<file path="config.mk">
export PLATFORM = ihp-sg13g2
export DESIGN_NAME = regfile_wb_arbiter
export DESIGN_NICKNAME = d
export VERILOG_FILES = /design/src/rtl/regfile_wb_arbiter.sv
export SDC_FILE = /design/constraint.sdc
export NUM_CORES = 1
export LEC_CHECK = 0
export BUFFER_PORTS_ARGS = -buffer_cell sg13g2_buf_2
export CORE_MARGIN = 20
export CORE_UTILIZATION = 45
export DETAILED_ROUTE_END_ITERATION = 12
export PLACE_DENSITY = 0.76
export SETUP_SLACK_MARGIN = 0.15
export SYNTH_ARGS = -nofsm -noshare
export SYNTH_HDL_FRONTEND = slang
export SYNTH_SLANG_ARGS = --single-unit
</file>
<file path="constraint.sdc">
create_clock -name clk -period 4 [get_ports clk]
set_clock_uncertainty 0.05 [all_clocks]
set_input_delay 0 -clock clk [delete_from_list [all_inputs] [get_ports clk]]
set_output_delay 0 -clock clk [all_outputs]
set_load 0.005 [all_outputs]
</file>
<file path="src/rtl/regfile_wb_arbiter.sv">
// regfile_wb_arbiter: round-robin EXEC/MEM writeback arbiter with registered write stage and RAW scoreboard
// Optional RF_WB_FWD_EN adds write-stage forwarding outputs for rs1/rs2.
module regfile_wb_arbiter #(
    parameter int XLEN = 32,
    parameter int AW   = 5
) (
    input  logic            clk,
    input  logic            rst,
    input  logic            ex_valid,
    output logic            ex_ready,
    input  logic [AW-1:0]   ex_rd,
    input  logic [XLEN-1:0] ex_data,
    input  logic            mem_valid,
    output logic            mem_ready,
    input  logic [AW-1:0]   mem_rd,
    input  logic [XLEN-1:0] mem_data,
    input  logic            claim_en,
    input  logic [AW-1:0]   claim_rd,
    input  logic [AW-1:0]   rs1_sel,
    input  logic [AW-1:0]   rs2_sel,
    output logic            rs1_busy,
    output logic            rs2_busy,
    output logic [AW:0]     pend_cnt,
`ifdef RF_WB_FWD_EN
    output logic            rs1_fwd_valid,
    output logic [XLEN-1:0] rs1_fwd_data,
    output logic            rs2_fwd_valid,
    output logic [XLEN-1:0] rs2_fwd_data,
`endif
    output logic            wen,
    output logic [AW-1:0]   regW_sel,
    output logic [XLEN-1:0] regW_i
);
    localparam int NR = 1 << AW;
    logic            last_q;
    logic            wen_q;
    logic [AW-1:0]   sel_q;
    logic [XLEN-1:0] data_q;
    logic [NR-1:0]   pend_q, pend_d;
    logic            ex_go, mem_go, rs1_hit, rs2_hit;
    logic [AW-1:0]   w_rd;
    logic [XLEN-1:0] w_data;
    // last_q=1 means MEM was granted last, so EXEC wins the next contention
    assign ex_go     = ex_valid & (~mem_valid | last_q);
    assign mem_go    = mem_valid & (~ex_valid | ~last_q);
    assign ex_ready  = ex_go;
    assign mem_ready = mem_go;
    assign w_rd      = ex_go ? ex_rd : mem_rd;
    assign w_data    = ex_go ? ex_data : mem_data;
    assign wen       = wen_q;
    assign regW_sel  = sel_q;
    assign regW_i    = data_q;
    assign rs1_hit   = pend_q[rs1_sel] & (rs1_sel != '0);
    assign rs2_hit   = pend_q[rs2_sel] & (rs2_sel != '0);
`ifdef RF_WB_FWD_EN
    logic f1, f2;
    assign f1            = wen_q & (sel_q == rs1_sel) & (rs1_sel != '0);
    assign f2            = wen_q & (sel_q == rs2_sel) & (rs2_sel != '0);
    assign rs1_fwd_valid = f1;
    assign rs2_fwd_valid = f2;
    assign rs1_fwd_data  = f1 ? data_q : '0;
    assign rs2_fwd_data  = f2 ? data_q : '0;
    assign rs1_busy      = rs1_hit & ~f1;
    assign rs2_busy      = rs2_hit & ~f2;
`else
    assign rs1_busy      = rs1_hit;
    assign rs2_busy      = rs2_hit;
`endif
    // a claim applied after the clear lets a new in-flight write win the same edge
    always_comb begin
        pend_d = pend_q;
        if (wen_q) pend_d[sel_q] = 1'b0;
        if (claim_en) pend_d[claim_rd] = 1'b1;
        pend_d[0] = 1'b0;
    end
    always_comb begin
        pend_cnt = '0;
        for (int i = 0; i < NR; i++) pend_cnt = pend_cnt + (AW+1)'(pend_q[i]);
    end
    always_ff @(posedge clk) begin
        if (rst) begin
            last_q <= 1'b1;
            wen_q  <= 1'b0;
            sel_q  <= '0;
            data_q <= '0;
            pend_q <= '0;
        end else begin
            wen_q  <= (ex_go | mem_go) & (w_rd != '0);
            pend_q <= pend_d;
            if (ex_go | mem_go) begin
                sel_q  <= w_rd;
                data_q <= w_data;
                last_q <= mem_go;
            end
        end
    end
endmodule

</file>
<file path="ihp-sg13g2_excerpts/config.mk">
# Excerpt of ihp-sg13g2/config.mk
# The design's config.mk overrides what is set with ?=.
export DONT_USE_CELLS += \
sg13g2_lgcp_1 \
sg13g2_sighold \
sg13g2_slgcp_1 \
sg13g2_dfrbp_2
export IO_PLACER_V ?= Metal2
export IO_PLACER_H ?= Metal3
export CORE_MARGIN ?= 17.5
export PLACE_DENSITY ?= 0.65
export MIN_ROUTING_LAYER    ?= Metal2
export MAX_ROUTING_LAYER    ?= Metal5
</file>
<file path="ihp-sg13g2_excerpts/tech.lef">
# Excerpt of ihp-sg13g2/lef/sg13g2_tech.lef
LAYER Metal2
  TYPE ROUTING ;
  DIRECTION VERTICAL ;
  PITCH 0.48 ;
  WIDTH 0.20 ;
END Metal2
LAYER Metal3
  TYPE ROUTING ;
  DIRECTION HORIZONTAL ;
  PITCH 0.42 ;
  WIDTH 0.20 ;
END Metal3
LAYER Metal4
  TYPE ROUTING ;
  DIRECTION VERTICAL ;
  PITCH 0.48 ;
  WIDTH 0.20 ;
END Metal4
LAYER Metal5
  TYPE ROUTING ;
  DIRECTION HORIZONTAL ;
  PITCH 0.42 ;
  WIDTH 0.20 ;
END Metal5
# Excerpt of ihp-sg13g2/lef/sg13g2_stdcell.lef
SITE CoreSite
  CLASS CORE ;
  SIZE 0.48 BY 3.78 ;
END CoreSite
</file>
<file path="ihp-sg13g2_excerpts/setRC.tcl">
# Excerpt of ihp-sg13g2/setRC.tcl
# kohm/um and pF/um, for estimates until the routed wires are extracted.
set_layer_rc -layer Metal2 -resistance 2.53519E-03 -capacitance 1.69121E-04
set_layer_rc -layer Metal3 -resistance 1.54329E-03 -capacitance 1.82832E-04
set_layer_rc -layer Metal4 -resistance 6.31424E-04 -capacitance 1.66454E-04
set_layer_rc -layer Metal5 -resistance 6.84051E-04 -capacitance 8.57431E-05
set_wire_rc -signal -resistance 2.07259E-03 -capacitance 1.73072E-04
set_wire_rc -clock -resistance 2.48603E-03 -capacitance 1.44812E-04
</file>
<file path="ihp-sg13g2_excerpts/cells.lib">
/* An excerpt, not the whole library; the values are those that the flow read. It holds, for a
   selection of cell families, the type with the most total area after synthesis (run 1). Some cells
   of the worst setup path after layout (run 1) are included. Delay tables are given for some arcs
   of that path, cut to the rows and columns near its slews and loads. Of an arc's conditions, only
   those that set its delay on the path are kept. Everything else is left out. */
/* ihp-sg13g2/lib/sg13g2_stdcell_typ_1p20V_25C.lib */
library (sg13g2_stdcell_typ_1p20V_25C) {
  delay_model : table_lookup;
  capacitive_load_unit (1,pf);
  leakage_power_unit : "1pW";
  time_unit : "1ns";
  voltage_unit : "1V";
  input_threshold_pct_fall : 50;
  input_threshold_pct_rise : 50;
  nom_temperature : 25;
  nom_voltage : 1.2;
  output_threshold_pct_fall : 50;
  output_threshold_pct_rise : 50;
  slew_lower_threshold_pct_fall : 20;
  slew_lower_threshold_pct_rise : 20;
  slew_upper_threshold_pct_fall : 80;
  slew_upper_threshold_pct_rise : 80;
  operating_conditions (sg13g2_stdcell_typ_1p20V_25C) {
    process : 1;
    temperature : 25;
    voltage : 1.2;
  }
  lu_table_template (TIMING_DELAY_7x7ds1) {
    variable_1 : input_net_transition;
    variable_2 : total_output_net_capacitance;
  }
  cell (sg13g2_a21oi_2) {
    area : 14.5152;
    pin (Y) {
      direction : "output";
      function : "!((A1*A2)+B1)";
      max_capacitance : 0.6;
      timing () {
        related_pin : "A2";
        timing_sense : negative_unate;
        timing_type : combinational;
        cell_rise (TIMING_DELAY_7x7ds1) {
          index_1 ("0.0186, 0.0966, 0.174");
          index_2 ("0.001, 0.0468, 0.078");
          values ( \
            "0.0509954, 0.185723, 0.276053", \
            "0.0785486, 0.218856, 0.309313", \
            "0.0945351, 0.246691, 0.338073" \
          );
        }
      }
    }
    pin (A1) {
      direction : "input";
      capacitance : 0.00581304;
    }
    pin (A2) {
      direction : "input";
      capacitance : 0.00608028;
    }
    pin (B1) {
      direction : "input";
      capacitance : 0.00564011;
    }
  }
  cell (sg13g2_a22oi_1) {
    area : 10.8486;
    cell_leakage_power : 138.865;
    pin (Y) {
      direction : "output";
      function : "!((A1*A2)+(B1*B2))";
      max_capacitance : 0.3;
    }
    pin (A1) {
      direction : "input";
      capacitance : 0.00310361;
    }
    pin (A2) {
      direction : "input";
      capacitance : 0.00309569;
    }
    pin (B1) {
      direction : "input";
      capacitance : 0.00303787;
    }
    pin (B2) {
      direction : "input";
      capacitance : 0.00301539;
    }
  }
  cell (sg13g2_buf_2) {
    area : 9.072;
    pin (X) {
      direction : "output";
      function : "A";
      max_capacitance : 0.6;
      timing () {
        related_pin : "A";
        timing_sense : positive_unate;
        timing_type : combinational;
        cell_fall (TIMING_DELAY_7x7ds1) {
          index_1 ("0.0186, 0.0966");
          index_2 ("0.001, 0.0468, 0.078");
          values ( \
            "0.0610477, 0.122568, 0.157706", \
            "0.0973287, 0.160149, 0.195372" \
          );
        }
      }
    }
    pin (A) {
      direction : "input";
      capacitance : 0.00261926;
    }
  }
  cell (sg13g2_dfrbpq_1) {
    area : 48.9888;
    cell_leakage_power : 510.516;
    pin (Q) {
      direction : "output";
      function : "IQ";
      max_capacitance : 0.3;
      timing () {
        related_pin : "CLK";
        timing_sense : non_unate;
        timing_type : rising_edge;
        cell_rise (TIMING_DELAY_7x7ds1) {
          index_1 ("0.0186, 0.0966");
          index_2 ("0.001, 0.0234, 0.039, 0.0648");
          values ( \
            "0.156312, 0.221556, 0.264872, 0.336742", \
            "0.193883, 0.259702, 0.303134, 0.374646" \
          );
        }
      }
    }
    pin (CLK) {
      direction : "input";
      capacitance : 0.00276968;
    }
    pin (D) {
      direction : "input";
      capacitance : 0.00141962;
    }
    pin (RESET_B) {
      direction : "input";
      capacitance : 0.00508666;
    }
    ff (IQ,IQN) {
      clear : "RESET_B'";
      clocked_on : "CLK";
      next_state : "D";
    }
  }
  cell (sg13g2_mux2_1) {
    area : 18.144;
    cell_leakage_power : 246.339;
    pin (X) {
      direction : "output";
      function : "(!S*A0)+(S*A1)";
      max_capacitance : 0.3;
      timing () {
        related_pin : "S";
        timing_sense : negative_unate;
        timing_type : combinational;
        when : "(A0 * !A1)";
        cell_rise (TIMING_DELAY_7x7ds1) {
          index_1 ("0.0186, 0.0966");
          index_2 ("0.001, 0.0234");
          values ( \
            "0.115562, 0.184804", \
            "0.148863, 0.218209" \
          );
        }
      }
    }
    pin (A0) {
      direction : "input";
      capacitance : 0.00278055;
    }
    pin (A1) {
      direction : "input";
      capacitance : 0.00288461;
    }
    pin (S) {
      direction : "input";
      capacitance : 0.00505031;
    }
  }
  cell (sg13g2_nand4_1) {
    area : 10.8864;
    pin (Y) {
      direction : "output";
      function : "!(A*B*C*D)";
      max_capacitance : 0.3;
      timing () {
        related_pin : "C";
        timing_sense : negative_unate;
        timing_type : combinational;
        cell_fall (TIMING_DELAY_7x7ds1) {
          index_1 ("0.0186, 0.0966");
          index_2 ("0.001, 0.0234");
          values ( \
            "0.0791897, 0.257114", \
            "0.10484, 0.287102" \
          );
        }
      }
    }
    pin (A) {
      direction : "input";
      capacitance : 0.00287103;
    }
    pin (B) {
      direction : "input";
      capacitance : 0.00301034;
    }
    pin (C) {
      direction : "input";
      capacitance : 0.00302907;
    }
    pin (D) {
      direction : "input";
      capacitance : 0.00299934;
    }
  }
  cell (sg13g2_xnor2_1) {
    area : 14.5152;
    cell_leakage_power : 194.767;
    pin (Y) {
      direction : "output";
      function : "!(A^B)";
      max_capacitance : 0.3;
      timing () {
        related_pin : "A";
        timing_sense : positive_unate;
        timing_type : combinational;
        when : "B";
        cell_fall (TIMING_DELAY_7x7ds1) {
          index_1 ("0.0186, 0.0966");
          index_2 ("0.001, 0.0234, 0.039");
          values ( \
            "0.071193, 0.16795, 0.232227", \
            "0.106734, 0.203694, 0.26812" \
          );
        }
      }
    }
    pin (A) {
      direction : "input";
      capacitance : 0.00562179;
    }
    pin (B) {
      direction : "input";
      capacitance : 0.00508831;
    }
  }
}
</file>
* Word level (Yosys, flattened, before mapping)
Index checks and enable logic that the tools add are counted.
** Word-level totals
- Bits in registers :: 71
- Input port bits :: 94
** Operators by class
- $add $sub $neg :: 31
- Magnitude comparators :: 6
- Multiplexer cells :: 12
- Bitwise operators :: 14
- Reduce and logical (&&, ||, !) cells :: 5
** Operators with widths (count)
- $add A6 B1 Y6 :: 26
- $mux W32 :: 3
- $and A32 B32 Y32 :: 1
- $not A32 Y32 :: 1
- $or A32 B32 Y32 :: 1
- $lt A5 B6 Y1 const B :: 4
- $reduce_bool A5 Y1 :: 3
- $bmux W1 S5 :: 2
- $demux W1 S5 :: 2
- $ge A5 B1 Y1 const B :: 2
- $add A5 B1 Y6 :: 1
- $add A4 B1 Y5 :: 1
- $and A1 B1 Y1 :: 5
- $mux W5 :: 1
- $add A3 B1 Y4 :: 1
- $mux W1 :: 4
- $add A2 B1 Y3 :: 1
- $not A1 Y1 :: 3
- $or A1 B1 Y1 :: 3
- $add A1 B1 Y2 :: 1
- $logic_and A1 B1 Y1 :: 2

* Depth between registers and ports, before layout
Gate-level depths: netlist (run 1).
- Word-level depth :: 31
- Gate-level depth with buffers :: 15
- Gate-level depth less buffers :: 13

* Least setup slack after synthesis (run 1)
No wires, ideal clock.
- Path kind :: reg2out
- Start point :: reg pend_q[10]
- End point :: out pend_cnt[3]
- Arrival :: 2.341 ns
- Required time :: 3.950 ns
- Setup slack :: 1.609 ns
- Cell stages (with the launch flop) :: 15
- Buffers on the path :: 1
- Cells stage by stage :: dfrbpq_1 > buf_16 > xnor2_1 > xnor2_1 > xnor2_1 > xnor2_1 > xnor2_1 > mux2_2 > mux2_1 > nand4_1 > xnor2_1 > nand2_1 > a21oi_2 > a21oi_1 > xnor2_1
** On the way
- Longest elaborated chain between the ends :: 22
** Ends and longest elaborated chain
- from (decl) :: RTL line 39 : logic [NR-1:0] pend_q, pend_d;
- from (signal assigned) :: RTL line 89 : pend_q <= pend_d;
- $add A6 B1 Y6 (22 in a row) :: RTL line 78 : for (int i = 0; i < NR; i++) pend_cnt = pend_cnt + (AW+1)'(pend_q[i]);
- to (decl) :: RTL line 23 : output logic [AW:0] pend_cnt,
No other way between the ends.

* Worst setup path in the final report (run 1)
- Start point :: reg pend_q[8]
- End point :: out pend_cnt[3]
** On the way
- Longest elaborated chain between the ends :: 24
** Ends and longest elaborated chain (RTL line)
- $add A6 B1 Y6 (24 in a row) :: 78
No other way between the ends.

* The excerpt's cells in the synthesized netlist (run 1)
** Instances and area
- dfrbpq_1 :: count 70, total area 3429.2 um^2
- mux2_1 :: count 48, total area 870.9 um^2
- a22oi_1 :: count 52, total area 564.1 um^2
- xnor2_1 :: count 37, total area 537.1 um^2
- nand4_1 :: count 7, total area 76.2 um^2
- a21oi_2 :: count 2, total area 29.0 um^2
- buf_2 :: count 1, total area 9.1 um^2
- types not in the excerpt (27) :: count 416, total area 4185.8 um^2
- all cells :: count 633, total area 9701.4 um^2

* Cell delays on the worst setup path of the routed design (run 1)
With extracted wires. A load is pins plus wire; the timer also models wire resistance, so a delay can differ from the table's value at that load.
** Start of the path
- Path kind :: reg2out
- Clock arrival at the launching flip-flop :: 0.2914 ns
** Arcs
- dfrbpq_1 :: timing arc CLK to Q, edges rise to rise, input wire delay 0.0000 ns, input slew 0.0270 ns, load 0.0289 pF, arc delay 0.2409 ns, output arrival 0.5323 ns
- xnor2_1 :: timing arc A to Y, edges rise to rise, input wire delay 0.0002 ns, input slew 0.1229 ns, load 0.0056 pF, arc delay 0.1253 ns, output arrival 0.6578 ns
- xnor2_1 :: timing arc B to Y, edges rise to rise, input wire delay 0.0000 ns, input slew 0.0895 ns, load 0.0366 pF, arc delay 0.2893 ns, output arrival 0.9471 ns
- xnor2_1 :: timing arc A to Y, edges rise to rise, input wire delay 0.0004 ns, input slew 0.3212 ns, load 0.0274 pF, arc delay 0.3176 ns, output arrival 1.2651 ns
- xnor2_1 :: timing arc B to Y, edges rise to rise, input wire delay 0.0005 ns, input slew 0.2699 ns, load 0.0246 pF, arc delay 0.2951 ns, output arrival 1.5608 ns
- xnor2_1 :: timing arc B to Y, edges rise to rise, input wire delay 0.0002 ns, input slew 0.2531 ns, load 0.0219 pF, arc delay 0.2690 ns, output arrival 1.8299 ns
- mux2_2 :: timing arc S to X, edges rise to fall, input wire delay 0.0002 ns, input slew 0.2379 ns, load 0.0174 pF, arc delay 0.2553 ns, output arrival 2.0853 ns
- mux2_1 :: timing arc S to X, edges fall to rise, input wire delay 0.0002 ns, input slew 0.0565 ns, load 0.0038 pF, arc delay 0.1405 ns, output arrival 2.2259 ns
- nand4_1 :: timing arc C to Y, edges rise to fall, input wire delay 0.0000 ns, input slew 0.0352 ns, load 0.0059 pF, arc delay 0.1234 ns, output arrival 2.3494 ns
- xnor2_1 :: timing arc B to Y, edges fall to rise, input wire delay 0.0000 ns, input slew 0.1040 ns, load 0.0139 pF, arc delay 0.1588 ns, output arrival 2.5083 ns
- nand2_1 :: timing arc A to Y, edges rise to fall, input wire delay 0.0001 ns, input slew 0.1539 ns, load 0.0068 pF, arc delay 0.0958 ns, output arrival 2.6042 ns
- a21oi_2 :: timing arc A2 to Y, edges fall to rise, input wire delay 0.0001 ns, input slew 0.0706 ns, load 0.0170 pF, arc delay 0.1176 ns, output arrival 2.7219 ns
- a21oi_1 :: timing arc A2 to Y, edges rise to fall, input wire delay 0.0003 ns, input slew 0.0963 ns, load 0.0064 pF, arc delay 0.0973 ns, output arrival 2.8194 ns
- xnor2_1 :: timing arc A to Y, edges fall to fall, input wire delay 0.0001 ns, input slew 0.0621 ns, load 0.0033 pF, arc delay 0.1010 ns, output arrival 2.9204 ns
- buf_2 :: timing arc A to X, edges fall to fall, input wire delay 0.0000 ns, input slew 0.0447 ns, load 0.0105 pF, arc delay 0.0860 ns, output arrival 3.0065 ns
** End of the path
- Arrival :: 3.0066 ns
- Required time :: 3.9500 ns
- Setup slack :: 0.9434 ns

==> results.ini, run 1 <==
[floorplanning]
core_area_mm2=0.0210
start_util_pct=46.1
die_w_um=187
dieArea_mm2=0.0349
ios=142
row_count=38
die_y_um=187
taps=0

[critical_path]
required_ns=3.95
path_buf_inv=1
r2r_start=last_q$_SDFFE_PP1P_
critPathCaptureType=output pin
crit_chain=xnor2_1 -> xnor2_1 -> xnor2_1 -> xnor2_1 -> xnor2_1 -> mux2_2 -> mux2_1 -> nand4_1 -> xnor2_1 -> nand2_1 -> a21oi_2 -> a21oi_1 -> xnor2_1 -> buf_2
crit_type=reg2out
setup.worst_path.start_class=register
critPathArrivalTime_ns=3.01
worstPathMaxFanout=8
crit_slowest_cell=xnor2_1
cp_slowest_stage_delay_ns=0.32
crit_top_cell=xnor2_1
crit_start=pend_q[8]$_SDFF_PP0_
crit_family=XOR/XNOR gates

[clock_network]
clock_sinks=70
cts_tree=built
root_buffer=buf_8
postCtsSetupRepairBufs=0
h-tree-depth=4
insertion_delay_ns=0.29
cts.path.max_buffers=2
clk_pin_slew_ns=0.03
cts_inserted_buffers=17

[sta]
min_period_ns=3.06
period_share_pct=76.4
maxSlewHeadroom_pct=83.0
drv_slew=0
rsz0062_at_grt=false
hold_violations=0
tns_ns=0
tightest_slew_ns=0.426
finalSetupViolCount=0
max_freq_ghz=0.327
drv_fanout=1

[cells_and_area]
postLayoutCoreUtil_pct=63.9
final_nets=1021
area_growth_pct=38.4
final-seq-area_mm2=0.00343
antenna_cells=0
n_fill_cell=1000
fin_area_mm2=0.0134
multi_input_area_mm2=0.00543
final_cell_mix=buf_2, dlygate4sd3_1, dfrbpq_1, tiehi, inv_1
drive_gt1_share_pct=17.9
final_common_cell=buf_2

[detailed_routing]
top_layer=Metal4
route.detailed.drc=0
routed_wl_um=25700
vias=5529
ant_nets=0
viasPerCell=5.91
drt_iter0_drc=363
drt-metal2-wl_um=13400
post_drt_wl_per_cell_um=27.4
dr.pass1.iters=5
wl_metal4_um=1330
wl_metal3_um=10900

[placement]
routabilityCongestion=0.619
placed_cell_area_mm2=0.0112
port_buffers=140
dp_hpwl_um=17400

[power_and_ir_drop]
p_clk_share_pct=39.1
combPwrFrac_pct=14.8
power_switching_share_pct=18.4
ir_worst_vdd_mv=2.09
p_leak_nw=589
p_switching_uw=400
power_mw=2.18
internal_power_mw=1.78
power.density_mw_per_mm2=162
power.share.sequential_pct=46.1

[synthesis]
synth-seq-area-share_pct=35.3
synth.distinct_cells=34
syn_avg_cell_area_um2=15.3
ys_warn_count=1
synth-seq-cells=70
syn-cell-area_mm2=0.00970
postSynthCellCount=633

[global_route]
grt_max_degree=17
grt_util_all_layers_pct=9.91
grt_pass1_vias=5473
antenna_found_initial=0
grt_pass1_wl_um=38700
grt-ovfl-total=0

[min_path]
hp-start=claim_rd[0]
holdCritPathClass=in2reg

[status]
status=complete, but fails checks
violations=fanout limit

[job]
maxCapViolCount=0

## path summary, 6_finish.rpt
check | to | slack [ns] | cells after the start
max | pend_cnt[3] | 0.94 | 14
min | pend_q[16]$_SDFF_PP0_ | 0.03 | 4
max reg2reg | regW_sel[3]$_SDFFE_PP0P_ | 2.07 | 8
min reg2reg | regW_i[6]$_SDFFE_PP0P_ | 0.27 | 2
## sequential cells by signal, indices dropped and copies added, names as in the netlist
register,flops
last_q,1
pend_q,31
regW_i,32
regW_sel,5
wen,1
## routing by layer
| metal | vias to the layer above | track usage, % |
|---|---|---|
| Metal1 | 2799 | - |
| Metal2 | 2548 | 25.4 |
| Metal3 | 182 | 14.7 |
| Metal4 | 0 | 0.767 |
| Metal5 | - | 0 |
## stage by stage
step	instances	hold slack, ns	worst slack (ns)
after floorplan	702	0.00337	1.61
after global placement	820	0.125	1.36
after detailed placement	820	0.133	1.23
after CTS	935	0.0000697	0.908
after global routing	935	0.0309	0.590
final	935	0.0336	0.943
## worst register-to-register path, stage delays in order, from the launching register on
cell	delay (ns)
dfrbpq_1	0.20
nand2b_1	0.09
and2_1	0.17
buf_1	0.21
mux2_1	0.20
dlygate4sd3_1	0.39
a22oi_1	0.08
dlygate4sd3_1	0.40
inv_1	0.03
## final cells by class
cell class / count / area share (%)
clock buffer: 17 / 5.58
clock inverter: 10 / 0.405
inverter: 47 / 1.90
multi-input combinational: 452 / 40.4
sequential: 70 / 25.5
tie: 71 / 3.84
timing repair buffer: 268 / 22.3
## cell families after synthesis
logic type	count (synthesis)	synth area share [%]
multiplexers	68	16.5
flip-flops	70	35.3
XOR/XNOR	50	7.48
AND/OR/NAND/NOR	191	17.2
AO/OA/AOI/OAI	143	14.8
other	2	0.150
buffers and inverters	109	8.53
## synth_stat cells
master | number | area share (%)
a21o_1 | 4 | 0.52
a21oi_1 | 39 | 3.6
a21oi_2 | 2 | 0.30
a221oi_1 | 4 | 0.60
a22oi_1 | 52 | 5.8
and2_1 | 13 | 1.2
and3_1 | 8 | 1.0
buf_1 | 55 | 4.1
buf_16 | 1 | 0.47
buf_2 | 1 | 0.094
buf_8 | 5 | 1.2
dfrbpq_1 | 70 | 35
inv_1 | 47 | 2.6
mux2_1 | 48 | 9.0
mux2_2 | 2 | 0.41
mux4_1 | 18 | 7.1
nand2_1 | 56 | 4.2
nand2b_1 | 12 | 1.1
nand3_1 | 9 | 0.84
nand3b_1 | 5 | 0.65
nand4_1 | 7 | 0.79
nor2_1 | 35 | 2.6
nor2b_1 | 8 | 0.75
nor3_1 | 13 | 1.2
nor4_1 | 13 | 1.5
o21ai_1 | 42 | 3.9
or2_1 | 5 | 0.47
or2_2 | 5 | 0.56
or3_2 | 1 | 0.15
or4_1 | 1 | 0.15
tiehi | 1 | 0.075
tielo | 1 | 0.075
xnor2_1 | 37 | 5.5
xor2_1 | 13 | 1.9
## power by group through the flow
stage / clock, mW / combinational (mW) / sequential [mW]
finish: 0.853 / 0.322 / 1.00
global route: 0.885 / 0.345 / 1.01
CTS: 0.856 / 0.305 / 1.00
detailed placement: 0 / 0.239 / 1.01
global placement: 0 / 0.237 / 1.01
floorplan: 0 / 0.159 / 1.01
## repair_timing
action	CTS	global route
endpoints found under the setup margin	0	0
gates resized for setup	0	0
hold buffers	88	0
hold endpoints to repair	56	0
(Power assumes the default switching activity.)
==> inputs of run 2 (changes only) <==
==> constraint.sdc (replaced) <==
create_clock -name clk -period 3 [get_ports clk]
set_clock_uncertainty 0.05 [all_clocks]
set_input_delay 0 -clock clk [delete_from_list [all_inputs] [get_ports clk]]
set_output_delay 0 -clock clk [all_outputs]
set_load 0.005 [all_outputs]
==> results.ini, run 2 (synthesis gave the netlist of run 1 again) <==
[status]
status=complete, but fails checks
violations=fanout limit

[sta]
maxSlewHeadroom_pct=81.4  ; -1.6 points
drv_slew=0  ; unchanged
hold_violations=0  ; unchanged
final.setup.worst_slack_ns=0.330  ; -0.613 ns
period_share_pct=89.0
tns_ns=0  ; unchanged
drv_fanout=1  ; unchanged
max_freq_ghz=0.375
min_period_ns=2.67
tightest_slew_ns=0.467  ; +0.0411 ns
rsz0062_at_grt=true
whs_ns=0.0301  ; -0.00349 ns
finalSetupViolCount=0  ; unchanged

[detailed_routing]
routed_wl_um=27300  ; +6.3%
route.detailed.drc=0  ; unchanged
vias=5847  ; +5.8%
viasPerCell=6.05  ; +2.3%
dr.pass1.iters=4  ; -1
drt_iter0_drc=351  ; -3.3%
ant_nets=0  ; unchanged
post_drt_wl_per_cell_um=28.2  ; +2.7%

[floorplanning]
core_area_mm2=0.0210  ; unchanged
row_count=38  ; unchanged
die_w_um=187  ; unchanged
dieArea_mm2=0.0349  ; unchanged
start_util_pct=46.1  ; unchanged
die_y_um=187  ; unchanged
taps=0  ; unchanged
ios=142  ; unchanged

[critical_path]
crit_chain=xnor2_1 -> xnor2_1 -> xnor2_1 -> xnor2_1 -> xnor2_1 -> mux2_2 -> mux2_1 -> nand4_1 -> xnor2_1 -> nand2_1 -> a21oi_2 -> a221oi_1 -> nor2_1 -> buf_2
crit_family=XOR/XNOR gates
path_buf_inv=1  ; unchanged
setup.worst_path.start_class=register
crit_type=reg2out
worstPathMaxFanout=5  ; -3
required_ns=2.95  ; -1.00 ns
crit_top_cell=xnor2_1
cp_slowest_stage_delay_ns=0.25  ; -0.07 ns
critPathArrivalTime_ns=2.62  ; -0.39 ns
crit_slowest_cell=xnor2_1
critPathCaptureType=output pin

[cells_and_area]
drive_gt1_share_pct=20.0  ; +2.1 points
antenna_cells=0  ; unchanged
final_common_cell=buf_2
final_nets=1053  ; +3.1%
area_growth_pct=41.1
final_cells=967  ; +3.4%
largest_reg_flops=32  ; unchanged
final_cell_mix=buf_2, dlygate4sd3_1, tiehi

[job]
maxCapViolCount=0  ; unchanged

[clock_network]
insertion_delay_ns=0.29  ; about the same
cts_tree=built
cts_inserted_buffers=17  ; unchanged
cts.path.max_buffers=2  ; unchanged
clk_pin_slew_ns=0.03  ; about the same
root_buffer=buf_8
clock_sinks=70  ; unchanged
h-tree-depth=4  ; unchanged

[power_and_ir_drop]
power_mw=2.92  ; +34%
p_leak_nw=568  ; -3.5%
power.density_mw_per_mm2=213  ; +31%
ir_worst_vdd_mv=4.88  ; +130%

[placement]
pre_cts_slack_ns=0.255  ; -0.977 ns
port_buffers=140  ; unchanged
routabilityCongestion=0.617  ; -0.45%
dp_hpwl_um=17600  ; +1.1%
place_inst=820  ; unchanged

[global_route]
grt_pass1_vias=5714  ; +4.4%
grt-ovfl-total=0  ; unchanged
grt_util_all_layers_pct=10.6  ; +0.64 points
grt_pass1_wl_um=40600  ; +4.9%
grt_max_degree=17  ; unchanged
antenna_found_initial=0  ; unchanged

[min_path]
holdCritPathClass=in2reg

-- run 2: final timing paths --
kind                          start                       to  slack [ns]  cells after the start
max           pend_q[14]$_SDFF_PP0_              pend_cnt[4]        0.33                     14
min                     claim_rd[0]     pend_q[8]$_SDFF_PP0_        0.03                      4
max reg2reg     last_q$_SDFFE_PP1P_  regW_i[27]$_SDFFE_PP0P_        0.97                      8
min reg2reg  regW_i[4]$_SDFFE_PP0P_   regW_i[4]$_SDFFE_PP0P_        0.27                      2
-- run 2: layer usage --
metal | wire length, µm | global-route usage, %
Metal2 | 14000 | 27.1
Metal3 | 11200 | 15.3
Metal4 | 1950 | 1.21
Metal5 | 111 | 0.0718
-- run 2: timing repair --
action                     in CTS  in global routing
hold buffers                   83                  0
setup buffers                  11                 26
pin swaps                       5                 23
hold endpoints to repair       57                  0
gates cloned                    0                  0
resized for setup               0                 19
setup endpoints to repair       4                  4
-- run 2: stage by stage --
stage / area (µm²) / util [%]
after global routing: 13700 / 65.1
after global placement: 11200 / 53.2
after CTS: 13400 / 63.9
after floorplan: 10200 / -
after detailed placement: 11200 / 53.2
final: 13700 / 65.1
-- run 2: worst register-to-register path: cells and delay by family, from the launching register on --
kind,cells,stage delay [ns]
buf+inv,4,1.03
flops,1,0.21
mux,1,0.22
simple gates,2,0.31
compound gates,1,0.08
-- run 2: area by class of cell --
class                   instances  area, µm²
clock inverters                10       54.4
inverters                      47        256
repair buffers                300       3210
fillers                      1016       7340
tie cells                      71        515
flip-flops and latches         70       3440
multi-input cells             452       5470
clock buffers                  17        749
-- run 2: where the power goes --
group,switching (mW),internal [mW]
combinational,0.185,0.250
sequential,0.0257,1.32
clock,0.333,0.807
==> inputs of run 3 (changes only) <==
--- a/config.mk
+++ b/config.mk
@@ -6,10 +6,12 @@
 export NUM_CORES = 1
 export LEC_CHECK = 0
 export BUFFER_PORTS_ARGS = -buffer_cell sg13g2_buf_2
+export CELL_PAD_IN_SITES_DETAIL_PLACEMENT = 0
+export CELL_PAD_IN_SITES_GLOBAL_PLACEMENT = 1
 export CORE_MARGIN = 20
-export CORE_UTILIZATION = 45
+export CORE_UTILIZATION = 43
 export DETAILED_ROUTE_END_ITERATION = 12
-export PLACE_DENSITY = 0.76
+export PLACE_DENSITY = 0.8
 export SETUP_SLACK_MARGIN = 0.15
 export SYNTH_ARGS = -nofsm -noshare
 export SYNTH_HDL_FRONTEND = slang
==> results.ini, run 3 (synthesis gave the netlist of run 1 again) <==
[power_and_ir_drop]
ir_worst_vdd_mv=2.42  ; -50%
combPwrFrac_pct=15.0  ; about the same
power.share.sequential_pct=46.1  ; about the same
p_clk_share_pct=38.9  ; -0.2 points
power_switching_share_pct=18.0  ; -0.62 points
p_leak_nw=633  ; +11%
internal_power_mw=2.38  ; +0.36%
power.density_mw_per_mm2=212  ; -0.34%
p_switching_uw=523  ; -3.7%

[floorplanning]
start_util_pct=44.0  ; -2.2 points
die_w_um=190  ; +1.8%
row_count=39  ; +2.6%
taps=0  ; unchanged
die_y_um=190  ; +1.8%
dieArea_mm2=0.0362  ; +3.6%
ios=142  ; unchanged
core_area_mm2=0.0221  ; +5.0%

[placement]
routabilityCongestion=0.627  ; +1.6%
port_buffers=140  ; unchanged
dp_hpwl_um=18300  ; +4.2%
pre_cts_slack_ns=0.214  ; -0.0413 ns

[cells_and_area]
antenna_cells=0  ; unchanged
final_cell_mix=buf_2, dlygate4sd3_1, tiehi
largest_reg_flops=32  ; unchanged
final_common_cell=buf_2
drive_gt1_share_pct=19.5  ; -0.50 points
area_growth_pct=41.0  ; about the same
final_nets=1047  ; -0.57%

[sta]
drv_fanout=1  ; unchanged
tns_ns=0  ; unchanged
final.setup.worst_slack_ns=0.354  ; +0.0235 ns
max_freq_ghz=0.378  ; +0.89%
maxSlewHeadroom_pct=80.4  ; -0.98 points
min_period_ns=2.65  ; -0.0235 ns
finalSetupViolCount=0  ; unchanged
drv_slew=0  ; unchanged
hold_violations=0  ; unchanged
tightest_slew_ns=0.492  ; +0.0246 ns
rsz0062_at_grt=false
period_share_pct=88.2  ; -0.78 points

[clock_network]
h-tree-depth=4  ; unchanged
cts_inserted_buffers=17  ; unchanged
insertion_delay_ns=0.29  ; about the same
clk_pin_slew_ns=0.03  ; about the same
clock_sinks=70  ; unchanged
cts_tree=built
root_buffer=buf_8
cts.path.max_buffers=2  ; unchanged

[detailed_routing]
post_drt_wl_per_cell_um=26.0  ; -7.8%
drt_iter0_drc=276  ; -21%
viasPerCell=5.86  ; -3.2%
wl_metal4_um=859  ; -56%
vias=5627  ; -3.8%
routed_wl_um=25000  ; -8.4%
route.detailed.drc=0  ; unchanged
drt-metal2-wl_um=13400  ; -4.4%
wl_metal3_um=10700  ; -4.2%
ant_nets=0  ; unchanged
dr.pass1.iters=4  ; unchanged

[global_route]
grt_pass1_vias=5509  ; -3.6%
grt-ovfl-total=0  ; unchanged
grt_pass1_wl_um=38300  ; -5.7%
antenna_found_initial=0  ; unchanged
grt_util_all_layers_pct=9.21  ; -1.3 points
grt_max_degree=17  ; unchanged

[critical_path]
crit_start=pend_q[1]$_SDFF_PP0_
crit_family=XOR/XNOR gates
critPathArrivalTime_ns=2.60  ; -0.02 ns
critPathCaptureType=output pin
crit_top_cell=xnor2_1
crit_type=reg2out
worstPathMaxFanout=8  ; +3
worst-r2r-setup-slack_ns=0.84  ; -0.13 ns
crit_slowest_cell=dfrbpq_1
cp_slowest_stage_delay_ns=0.27  ; +0.02 ns
setup.worst_path.start_class=register
required_ns=2.95  ; about the same
path_buf_inv=3  ; +2
r2r_start=last_q$_SDFFE_PP1P_
crit_chain=xnor2_1 -> xnor2_1 -> xnor2_1 -> buf_2 -> or2_2 -> a221oi_1 -> a22oi_1 -> xnor2_1 -> xnor2_1 -> buf_2 -> a21oi_1 -> o21ai_1 -> a21o_1 -> a21oi_1 -> xnor2_1 -> buf_2

[status]
violations=fanout limit
status=complete, but fails checks

[min_path]
holdCritPathClass=in2reg
hp-start=claim_rd[0]

[job]
maxCapViolCount=0  ; unchanged

[run 3: cell count changes in the layout (fill, tap and decap cells not counted)]
cell and change:
buf_2 -1, a21oi_2 -4, nor2_1 +1, dlygate4sd3_1 +7
nor2_2 -1, a21oi_1 +4, buf_1 -12
[run 3: routing by layer]
| metal | share of wire, % | vias to the layer above | track usage (%) |
|---|---|---|---|
| Metal5 | 0 | - | 0 |
| Metal4 | 3.4 | 0 | 0.0247 |
| Metal3 | 43 | 174 | 13.8 |
| Metal2 | 54 | 2596 | 24.2 |
| Metal1 | - | 2857 | - |
[run 3: power groups by stage]
stage	Sequential [mW]	Clock, mW	Combinational [mW]
final	1.34	1.13	0.436
after global routing	1.34	1.19	0.468
after global placement	1.35	0	0.317
after floorplan	1.34	0	0.212
after detailed placement	1.35	0	0.323
after CTS	1.34	1.15	0.416
[run 3: layout make-up]
class / count / area (µm²)
clock buffers: 17 / 749
clock inverters: 10 / 54.4
fillers: 1112 / 8390
inverters: 47 / 256
multi-input cells: 452 / 5440
flip-flops and latches: 70 / 3440
tie cells: 71 / 515
repair buffers: 294 / 3220
[run 3: what timing repair did]
item	CTS	global route
endpoints found under the hold margin	62	0
pin swaps	5	15
hold buffers	90	0
resized for setup	0	12
setup buffers	10	12
endpoints found under the setup margin	4	4
[run 3: per-stage QoR]
stage               cell area, µm²  power [mW]  hold WS [ns]  instances  utilization, %
CTS                          13600        2.90       0.00181        949            61.4
global placement             11200        1.67         0.148        822            50.8
finish                       13700        2.91        0.0177        961            62.0
global route                 13700        3.00        0.0269        961            62.0
floorplan                    10200        1.55       0.00337        702               -
detailed placement           11200        1.67         0.160        822            50.8
[run 3: final timing paths]
kind,end,depth (start not counted)
setup / recovery,pend_cnt[3],16
hold / removal,pend_q[26]$_SDFF_PP0_,4
setup reg to reg,regW_i[21]$_SDFFE_PP0P_,9
hold reg to reg,regW_i[3]$_SDFFE_PP0P_,2
[run 3: worst register-to-register path: cells and delay by family, from the launching register on]
kind | cells | stage delay [ns]
compound gates | 1 | 0.09
buf+inv | 5 | 1.23
flops | 1 | 0.19
mux | 1 | 0.19
simple gates | 2 | 0.30
